File: config.mk
export PLATFORM = asap7
export DESIGN_NAME = ripple_count_monitor
export DESIGN_NICKNAME = d
export VERILOG_FILES = /design/src/rtl/ripple_mon_pkg.sv /design/src/rtl/sync_filter.sv /design/src/rtl/ripple_count_monitor.sv
export SDC_FILE = /design/constraint.sdc
export NUM_CORES = 1
export LEC_CHECK = 0
export BUFFER_PORTS_ARGS = -buffer_cell BUFx3_ASAP7_75t_R
export CAP_MARGIN = 40
export CORE_MARGIN = 1.5
export CORE_UTILIZATION = 59
export CORNER = TC
export CTS_BUF_LIST = BUFx4_ASAP7_75t_R BUFx8_ASAP7_75t_R
export DETAILED_ROUTE_END_ITERATION = 8
export GPL_ROUTABILITY_DRIVEN = 0
export PLACE_DENSITY = 0.83
export SETUP_SLACK_MARGIN = 40.0
export SYNTH_ARGS = -nofsm -noshare
export SYNTH_HDL_FRONTEND = slang
export SYNTH_HIERARCHICAL = 1
export SYNTH_MINIMUM_KEEP_SIZE = 0
export SYNTH_SLANG_ARGS = --single-unit
export TNS_END_PERCENT = 1
File: constraint.sdc
# times in ps, capacitances in fF
create_clock -name clk -period 380 [get_ports clk]
set_input_delay 76 -clock clk [delete_from_list [all_inputs] [get_ports clk]]
set_output_delay 76 -clock clk [all_outputs]
set_load 2 [all_outputs]
File: src/rtl/ripple_mon_pkg.sv
// Shared definitions for the ripple counter monitor: count width,
// FSM state encoding and the modulo-16 decrement helper.
package ripple_mon_pkg;

    localparam int CNT_W = 4;

    typedef logic [1:0] state_t;

    localparam state_t ST_INIT  = 2'd0;
    localparam state_t ST_TRACK = 2'd1;
    localparam state_t ST_ERR   = 2'd2;

    // Next value of a 4-bit down counter (wraps 0 -> F).
    function automatic logic [CNT_W-1:0] dec4(input logic [CNT_W-1:0] v);
        return v - 4'd1;
    endfunction

endpackage

File: src/rtl/sync_filter.sv
// Brings the asynchronous ripple count into clk and rejects ripple
// transients: 'hit' is high while the synced value has been seen on
// STABLE_CYC consecutive samples; 'value' is that synced value.
module sync_filter
    import ripple_mon_pkg::*;
#(
    parameter int SYNC_STAGES = 2,
    parameter int STABLE_CYC  = 2
) (
    input  logic             clk,
    input  logic             reset,
    input  logic [CNT_W-1:0] count_in,
    output logic             hit,
    output logic [CNT_W-1:0] value
);

    localparam int RUN_W = (STABLE_CYC < 2) ? 1 : $clog2(STABLE_CYC + 1);
    localparam logic [RUN_W-1:0] RUN_MAX = RUN_W'(STABLE_CYC);

    logic [CNT_W-1:0]       sync_q [SYNC_STAGES];
    // Marks which synchroniser stages hold a real sample rather than reset fill,
    // so the zeros loaded by reset are never mistaken for a stable input.
    logic [SYNC_STAGES-1:0] fill_q;
    logic [CNT_W-1:0]       last_q;
    logic [RUN_W-1:0]       run_q;

    logic [CNT_W-1:0] s;
    logic             s_ok;
    logic [RUN_W-1:0] held;

    assign s     = sync_q[SYNC_STAGES-1];
    assign s_ok  = fill_q[SYNC_STAGES-1];
    assign value = s;
    assign hit   = (held == RUN_MAX);

    // Number of consecutive identical samples including the current one (saturating).
    always_comb begin
        held = '0;
        if (!s_ok) begin
            held = '0;
        end else if ((s == last_q) && (run_q != '0)) begin
            held = (run_q == RUN_MAX) ? run_q : run_q + RUN_W'(1);
        end else begin
            held = RUN_W'(1);
        end
    end

    // Synchroniser chain plus run-length history.
    always_ff @(posedge clk) begin
        if (!reset) begin
            for (int i = 0; i < SYNC_STAGES; i++) sync_q[i] <= '0;
            fill_q <= '0;
            last_q <= '0;
            run_q  <= '0;
        end else begin
            sync_q[0] <= count_in;
            for (int i = 1; i < SYNC_STAGES; i++) sync_q[i] <= sync_q[i-1];
            fill_q <= {fill_q[SYNC_STAGES-2:0], 1'b1};
            last_q <= s;
            run_q  <= held;
        end
    end

endmodule

File: src/rtl/ripple_count_monitor.sv
// Consumer of a 4-bit ripple down counter: filters the count, follows the
// decrement sequence, counts wraps and flags source resets / illegal jumps.
module ripple_count_monitor
    import ripple_mon_pkg::*;
#(
    parameter int               SYNC_STAGES = 2,
    parameter int               STABLE_CYC  = 2,
    parameter int               WRAP_W      = 8,
    parameter logic [CNT_W-1:0] SRC_RST_VAL = 4'h0
) (
    input  logic              clk,
    input  logic              reset,
    input  logic [CNT_W-1:0]  count_in,
    input  logic              clr,
    output logic [CNT_W-1:0]  cnt_stable,
    output logic              cnt_valid,
    output logic              wrap_pulse,
    output logic              src_rst_pulse,
    output logic [WRAP_W-1:0] wrap_count,
    output logic              seq_err,
    output state_t            fsm_state
);

    logic             hit;
    logic [CNT_W-1:0] value;
    logic             accept;
    state_t           state;

    sync_filter #(
        .SYNC_STAGES(SYNC_STAGES),
        .STABLE_CYC (STABLE_CYC)
    ) u_filter (
        .clk     (clk),
        .reset   (reset),
        .count_in(count_in),
        .hit     (hit),
        .value   (value)
    );

    // A stable value is taken when it differs from the current one; in INIT
    // even a repeat of the held value counts as the first observation.
    assign accept    = hit && ((state == ST_INIT) || (value != cnt_stable));
    assign fsm_state = state;

    // Tracking FSM, wrap counter and all output registers.
    always_ff @(posedge clk) begin
        if (!reset) begin
            state         <= ST_INIT;
            cnt_stable    <= '0;
            cnt_valid     <= 1'b0;
            wrap_pulse    <= 1'b0;
            src_rst_pulse <= 1'b0;
            wrap_count    <= '0;
            seq_err       <= 1'b0;
        end else begin
            wrap_pulse    <= 1'b0;
            src_rst_pulse <= 1'b0;
            if (clr) begin
                wrap_count <= '0;
                seq_err    <= 1'b0;
                cnt_valid  <= 1'b0;
                state      <= ST_INIT;
            end else if (accept) begin
                cnt_stable <= value;
                case (state)
                    ST_INIT: begin
                        cnt_valid <= 1'b1;
                        state     <= ST_TRACK;
                    end
                    ST_TRACK: begin
                        if (value == dec4(cnt_stable)) begin
                            if (cnt_stable == '0) begin
                                wrap_pulse <= 1'b1;
                                if (wrap_count != '1) wrap_count <= wrap_count + WRAP_W'(1);
                            end
                        end else if (value == SRC_RST_VAL) begin
                            src_rst_pulse <= 1'b1;
                        end else begin
                            seq_err <= 1'b1;
                            state   <= ST_ERR;
                        end
                    end
                    default: begin
                        state <= ST_ERR;
                    end
                endcase
            end
        end
    end

endmodule

==> results of run 1 <==
==> kinds of logic after synthesis <==
logic type | Yosys count | synth area share, %
and+or+nand+nor | 65 | 26.7
buffers and inverters | 37 | 8.15
DFF | 34 | 41.7
AOI/OAI and AO/OA | 31 | 15.0
xor gates and xnor gates | 12 | 8.46
==> placed cells by master (no fill, tap or decap), types with 2 or more instances in the layout <==
cell      count
OA21x2        8
OR3x1         8
INVx3         2
OA211x2       5
BUFx4         5
XOR2x2        4
OR4x1         7
AND4x1        3
NOR2x1        6
AND3x2        2
XNOR2x2       2
OR2x2         3
AO21x2        3
AO21x1        8
INVx1        27
DFFHQNx1     34
NAND2x1       3
AND5x1        4
AND3x1       12
INVx2         3
AND2x2       13
XNOR2x1       6
BUFx3        24
NOR3x1        2
==> state kept, by name, summed over array words and instances, names as in the netlist <==
name and count:
u_filter/run_q 2, src_rst_pulse 1, seq_err 1, cnt_stable 4
u_filter/last_q 4, fsm_state 2, cnt_valid 1, wrap_pulse 1
u_filter/fill_q 2, wrap_count 8, u_filter/sync_q 8
==> worst max-delay path, stage by stage, from the launching register on <==
cell and delay (ps):
DFFHQNx1 62, XNOR2x1 28, AND5x2 45, AND2x2 30
INVx1 11, OR3x1 35, OR3x1 42, OR3x1 37
AO21x2 27
==> layer usage <==
layer  share of wire, %  up-vias
M6                    0        0
M3                   49       86
M5                  2.9        0
M2                   39      796
M7                    0        -
M1                    -      641
M4                  9.5       16
==> cell type report <==
type / instances / share of cell area [%]
clock buffers: 5 / 1.86
clock inverters: 3 / 0.904
inverters: 30 / 4.95
multi-input cells: 108 / 43.6
flip-flops and latches: 34 / 36.2
well taps: 46 / 4.89
repair buffers: 24 / 7.66
==> power by group through the flow <==
stage          Clock (uW)  Sequential (uW)  Combinational (uW)
2_1_floorplan           0              113                12.0
3_3_place_gp            0              113                14.2
3_5_place_dp            0              113                14.4
4_1_cts              67.1              108                14.5
5_1_grt              70.3              109                15.1
6_report             66.1              108                14.5
==> through the flow <==
stage	cells	power, uW	setup slack, ps	util [%]
global route	250	194	52.9	69.9
finish	250	189	59.3	69.9
global placement	242	127	72.2	67.9
floorplan	179	125	79.0	-
detailed placement	242	127	66.6	67.9
CTS	250	190	61.8	69.9
==> worst max path at each step <==
stage	start	slack, ps	endpoint	cells past startpoint
final	u_filter/sync_q[0][4]	59	wrap_count[1]	8
after global routing	u_filter/sync_q[0][4]	53	wrap_count[1]	8
after CTS	u_filter/sync_q[0][4]	62	wrap_count[1]	8
after detailed placement	u_filter/sync_q[0][4]	67	wrap_count[1]	8
after global placement	u_filter/sync_q[0][4]	72	wrap_count[3]	8
after floorplan	u_filter/sync_q[0][4]	79	wrap_count[1]	8
==> out/results.ini, run 1 <==
[status]
status=completed

[critical_path]
timing.rr.end=wrap_count[1]
rrSetupSlack_ps=59
required_ps=432
worstSetupPathType=flop to flop
timing.rr.start=u_filter/sync_q[0][4]
reg2regPathDepth=8
arrival_ps=372
endpoint_kind=flop
start_kind=flop
worstPathMaxFanout=7

[cells_and_area]
area_growth_pct=15.2
num_antenna_cells=0
final_layout_size_suffix_gt1_share_pct=38.7
fill_cells=187
stdcell_area_sq_um=27.4
multi_input_area_sq_um=11.9
fin_nets=210
ff_latch_area_sq_um=9.91

[grt]
grt-ovfl-total=0
grt_pass1_vias=1535
grt_use_m2_pct=12.1
grt_pass1_wl_um=672
track_usage_pct=5.86
use_m4_pct=2.89
grt_busiest_layer=M2
grt_max_degree=19
gr-usage-m3_pct=11.7

[clocking]
cts_sinks=34
cts_setup_buffers=0
cts_tree=done
clock_latency_ps=55
cts_buffer_depth=2
path_clk_slew_ps=22
cts-root-buf=BUFx4
cts_made_buffers=5
ctsHoldBuffers=0
cts_max_level=2
cts_resized=0

[synthesis]
synth.area.top_cells=DFFHQNx1 (42%), INVx1 (5.0%), AND2x2 (4.8%), AND3x1 (4.4%), XNOR2x1 (4.4%)
synth_common_cells=DFFHQNx1 (34), INVx1 (27), AND2x2 (13), AND3x1 (12)
syn_nets=186
yosysSeqAreaShare_pct=41.7
ys_ff_latch=34
netlist.top_cell.by_area=DFFHQNx1
post-synth-top-count-cell=DFFHQNx1
postSynthCellCount=179
ys_types=32
synth.avg_cell_area_sq_um=0.133
yosys.area.top_type_share_pct=41.7
synth_ff_type=DFFHQNx1
async_flop_share_pct=0
netlist_area_sq_um=23.8
yosys_warnings=33

[route]
ant_nets=0
drt-m2-wl_um=158
routed_via_density=6.16
wire_per_inst_um=1.64
dr.pass1.iters=3
drt_drc_violations_left=0
first_iter_violations=15
vias=1539
wl_um=410
route.m3.wl_um=200
m4_length_um=39

[sta]
skew_ps=2.74
setup_viol=0
grt_setup_unrepaired=false
relSlewSlack_pct=76.2
tns_ps=0
finalCriticalPeriod_ps=321
slew_violations=0
max_freq_ghz=3.12
hold_viol_final=0
max_slew.worst_pin.slew_ps=76.1
layout_worst_path_cycle_share_pct=84.4
timing.hold.ws_ps=32.9

[place]
port-buffer-count=24
dp_hpwl_um=326
place_area_sq_um=26.7

[pwr]
pwr-share-comb_pct=7.7
pwr-share-clk_pct=35.0
cellPowerDensity_mw_per_mm2=6900
p_leak_uw=0.0266
p_int_uw=142
switching_share_pct=25.1
p_switching_uw=47.4
sequentialPowerShare_pct=57.4
vdd_drop_max_v=0.00207

[floorplanning]
fp.dieW_um=9.35
num_rows=23
ios=25
core_sq_um=39.2
start_util_pct=60.6
die_height_um=9.35
dieArea_sq_um=87.4

[hold_path]
hold_path_end=u_filter/fill_q[0]
hold_path.class=input port to flop
worstHoldStart=reset
hold-path-cell-count=1

[flow_run]
max_cap_viol_count=0

(Power assumes the default switching activity.)
==> run 2: changes to the inputs <==
==> constraint.sdc (replaced) <==
# times in ps, capacitances in fF
create_clock -name clk -period 310 [get_ports clk]
set_input_delay 62 -clock clk [delete_from_list [all_inputs] [get_ports clk]]
set_output_delay 62 -clock clk [all_outputs]
set_load 2 [all_outputs]
==> run 2 against run 1 <==
  * Via count increased by 2.9%
  * Setup slack got worse by 49 ps
  * First-iteration DRC count increased by 27%
  * Clock skew increased by 0.25 ps
  * Critical path depth unchanged
  * Final area increased by 1.5%
  * Sequential power increased by 23%
==> out/results.ini, run 2 (synthesis gave the netlist of run 1 again) <==
[sta]
skew_ps=3.00
layout_worst_path_cycle_share_pct=96.8
relSlewSlack_pct=76.9
tns_ps=0
slew_violations=0
setup_viol=0
max_freq_ghz=3.33
finalCriticalPeriod_ps=300
grt_setup_unrepaired=true
hold_viol_final=0
max_slew.worst_pin.slew_ps=74.0

[pwr]
p_int_uw=174
pwr-share-clk_pct=35.2
p_switching_uw=59.6
vdd_drop_max_v=0.00244
sequentialPowerShare_pct=56.9
p_leak_uw=0.0275
pwr-share-comb_pct=7.9
cellPowerDensity_mw_per_mm2=8390
finalPower_uw=234
switching_share_pct=25.5

[cells_and_area]
fill_cells=198
top_regs=u_filter/sync_q (8), wrap_count (8)
area_growth_pct=17.0
final_layout_size_suffix_gt1_share_pct=40.4
multi_input_area_sq_um=12.0
final_common_cell=DFFHQNx1
final_cell_mix=DFFHQNx1 (34), BUFx3 (28), INVx1 (26), AND2x2 (12), AND3x1 (12)
ff_latch_area_sq_um=9.91
fin_nets=214
fin_cells=254
stdcell_area_sq_um=27.8
num_antenna_cells=0
finish.utilization_pct=70.9

[floorplanning]
ios=25
core_sq_um=39.2
num_rows=23
fp.dieW_um=9.35
start_util_pct=60.6
dieArea_sq_um=87.4
die_height_um=9.35

[grt]
grt_max_degree=19
grt_pass1_vias=1502
grt-ovfl-total=0
track_usage_pct=6.10
grt_pass1_wl_um=683

[critical_path]
endpoint_kind=flop
arrival_ps=353
worstSetupPathType=flop to flop
start_kind=flop
required_ps=363
worstPathMaxFanout=4

[route]
first_iter_violations=19
wire_per_inst_um=1.62
ant_nets=0
routed_via_density=6.23
dr.pass1.iters=3
drt_drc_violations_left=0
wl_um=411
vias=1583

[hold_path]
hold_path.class=input port to flop

[clocking]
cts_resized=0
clock_latency_ps=56
cts_buffer_depth=2
cts_max_level=2
cts_made_buffers=5
cts-root-buf=BUFx4
path_clk_slew_ps=23
cts_sinks=34
cts_tree=done
ctsHoldBuffers=0

[flow_run]
max_cap_viol_count=0

[place]
place_area_sq_um=26.8
dp_hpwl_um=320
post-place-cells=243
port-buffer-count=24

[status]
status=completed

[run 2: cell count changes in the layout (fill, tap and decap cells not counted), sizes merged]
cell	change
BUF	+4
[run 2: what timing repair did]
item | in CTS | in global routing
endpoints found under the setup margin | 14 | 15
hold endpoints to repair | 0 | 0
setup buffers | 3 | 0
pin swaps | 7 | 2
[run 2: layer usage]
metal / wire length (um) / global-route usage, %
M7: 0 / 0
M6: 0 / 0
M5: 9 / 1.88
M4: 50 / 3.45
M3: 203 / 12.4
M2: 147 / 12.0
[run 2: critical path, stage by stage (launching register included)]
cell	delay, ps
DFFHQNx1	62
XNOR2x1	27
AND5x2	44
AND2x4	23
INVx2	6
OR3x1	32
OR3x1	42
OR3x1	35
AO21x2	26
[run 2: power by group through the flow]
stage	registers (uW)	logic (uW)	clock network (uW)
after floorplan	138	14.9	0
after global placement	138	17.6	0
after detailed placement	138	17.9	0
after CTS	133	18.4	83.5
after global routing	133	19.2	87.2
final	133	18.4	82.4
[run 2: area by class of cell]
type	instances	share of cell area [%]
Clock buffer	5	1.83
Clock inverter	3	0.891
Inverter	30	4.92
Multi-Input combinational cell	108	43.1
Sequential cell	34	35.6
Tap cell	46	4.82
Timing Repair Buffer	28	8.80
[run 2: path summary, 6_finish.rpt]
path / start / to / slack, ps / cells after the start
max: u_filter/sync_q[0][4] / wrap_count[3] / 10 / 8
min: reset / u_filter/fill_q[0] / 20 / 1
max reg2reg: u_filter/sync_q[0][4] / wrap_count[3] / 10 / 8
min reg2reg: u_filter/sync_q[0][1] / u_filter/sync_q[0][5] / 49 / 1
[run 2: per-stage QoR]
step | worst slack, ps | hold slack (ps)
6_report | 9.96 | 20.0
5_1_grt | 2.56 | 18.0
4_1_cts | 10.9 | 18.4
3_5_place_dp | 5.45 | 49.4
3_3_place_gp | 11.3 | 45.2
2_1_floorplan | 16.5 | 45.1
==> run 3: changes to the inputs <==
--- a/config.mk
+++ b/config.mk
@@ -5,12 +5,13 @@
 export SDC_FILE = /design/constraint.sdc
 export NUM_CORES = 1
 export LEC_CHECK = 0
-export BUFFER_PORTS_ARGS = -buffer_cell BUFx3_ASAP7_75t_R
+export BUFFER_PORTS_ARGS = -buffer_cell BUFx2_ASAP7_75t_R
 export CAP_MARGIN = 40
 export CORE_MARGIN = 1.5
 export CORE_UTILIZATION = 59
 export CORNER = TC
 export CTS_BUF_LIST = BUFx4_ASAP7_75t_R BUFx8_ASAP7_75t_R
+export CTS_CLUSTER_DIAMETER = 8
 export DETAILED_ROUTE_END_ITERATION = 8
 export GPL_ROUTABILITY_DRIVEN = 0
 export PLACE_DENSITY = 0.83
==> run 3 against run 2 <==
  * Total power about the same
  * Critical path depth unchanged
  * Setup slack improved by 1.5 ps
  * Non-clock buffer count increased by 2
  * Sequential cell count unchanged
  * Critical path type unchanged
==> out/results.ini, run 3 (synthesis gave the netlist of run 1 again) <==
[status]
status=completed

[grt]
grt_pass1_vias=1564
grt-ovfl-total=0
grt_pass1_wl_um=685
grt_max_degree=18
track_usage_pct=6.06

[floorplanning]
core_sq_um=39.2
fp.dieW_um=9.35
num_rows=23
dieArea_sq_um=87.4
ios=25
start_util_pct=60.6
die_height_um=9.35

[critical_path]
start_kind=flop
endpoint_kind=flop
reg2regPathDepth=8
worstPathMaxFanout=4
rrSetupSlack_ps=11
timing.rr.end=wrap_count[1]
required_ps=363
worstSetupPathType=flop to flop
timing.rr.start=u_filter/sync_q[0][4]
arrival_ps=351

[sta]
slew_violations=0
max_slew.worst_pin.slew_ps=72.5
timing.hold.ws_ps=22.9
grt_setup_unrepaired=true
skew_ps=3.90
setup_viol=0
finalCriticalPeriod_ps=299
layout_worst_path_cycle_share_pct=96.3
tns_ps=0
hold_viol_final=0
max_freq_ghz=3.35
relSlewSlack_pct=77.3

[cells_and_area]
num_antenna_cells=0
final_cell_mix=DFFHQNx1 (34), INVx1 (26), BUFx2 (24), AND2x2 (12), AND3x1 (12)
top_regs=u_filter/sync_q (8), wrap_count (8)
final_layout_size_suffix_gt1_share_pct=41.0
fin_nets=216
area_growth_pct=16.2
final_common_cell=DFFHQNx1

[route]
routed_via_density=6.47
first_iter_violations=22
wl_um=406
m4_length_um=45
vias=1656
dr.pass1.iters=2
wire_per_inst_um=1.59
drt-m2-wl_um=155
route.m3.wl_um=192
ant_nets=0
drt_drc_violations_left=0

[hold_path]
worstHoldStart=count_in[3]
hold-path-cell-count=2
hold_path_end=u_filter/sync_q[0][3]
hold_path.class=input port to flop

[clocking]
path_clk_slew_ps=23
cts_made_buffers=5
cts_max_level=2
clock_latency_ps=56
cts_resized=0
cts-root-buf=BUFx4
cts_tree=done
cts_sinks=34
cts_buffer_depth=2

[pwr]
p_leak_uw=0.0264
vdd_drop_max_v=0.00344
cellPowerDensity_mw_per_mm2=8450

[place]
dp_hpwl_um=321
port-buffer-count=24

[flow_run]
max_cap_viol_count=0

[run 3: cell count changes in the layout (fill, tap and decap cells not counted)]
cell and delta:
BUFx3 -22, INVx4 +2, BUFx2 +24, INVx5 -1, INVx3 -1
[run 3: layout make-up]
| cell class | count | area, sq um |
|---|---|---|
| flip-flops and latches | 34 | 9.91 |
| multi-input cells | 108 | 12.0 |
| fillers | 218 | 11.6 |
| repair buffers | 30 | 2.27 |
| clock inverters | 3 | 0.248 |
| inverters | 30 | 1.37 |
| clock buffers | 5 | 0.510 |
| well taps | 46 | 1.34 |
[run 3: metal layers]
metal	vias up	share of wire [%]	track usage (%)
M1	656	-	-
M2	888	38	12.4
M3	100	47	12.2
M4	12	11	2.79
M5	0	3.0	2.08
M6	0	0	0
M7	-	0	0
[run 3: worst max path at each step]
stage | to | cells past startpoint | from | slack, ps
floorplan | wrap_count[1] | 8 | u_filter/sync_q[0][7] | 16
finish | wrap_count[1] | 8 | u_filter/sync_q[0][4] | 11
CTS | wrap_count[3] | 8 | u_filter/sync_q[0][4] | 12
global placement | wrap_count[1] | 8 | u_filter/sync_q[0][7] | 12
detailed placement | wrap_count[1] | 7 | u_filter/sync_q[0][7] | 6
global route | wrap_count[3] | 8 | u_filter/sync_q[0][4] | 4
[run 3: critical path, cell delays in order, from the launching register on]
cell and delay, ps:
DFFHQNx1 62, XNOR2x1 26, AND5x2 44, AND2x4 23, INVx2 7, OR3x1 31
OR3x1 41, OR3x1 36, AO21x2 25
[run 3: metrics by stage]
step,util [%],total power [uW],setup WS [ps],cells,instance area (sq um)
global placement,67.9,156,11.9,245,26.6
CTS,70.5,234,12.1,256,27.7
global route,70.5,239,4.24,256,27.7
floorplan,-,153,16.5,179,23.9
detailed placement,67.9,156,6.25,245,26.6
finish,70.5,234,11.5,256,27.7
[run 3: power breakdown]
| part | leakage [uW] | total (uW) | switching [uW] | internal (uW) |
|---|---|---|---|---|
| Clock | 0.000878 | 82.3 | 48.7 | 33.6 |
| Sequential | 0.00753 | 133 | 1.73 | 131 |
| Combinational | 0.0180 | 18.4 | 9.41 | 8.98 |
[run 3: what timing repair did]
item,CTS,global route
hold buffers,0,0
setup buffers,3,0
endpoints found under the hold margin,0,0
endpoints found under the setup margin,13,15
pin swaps,6,2
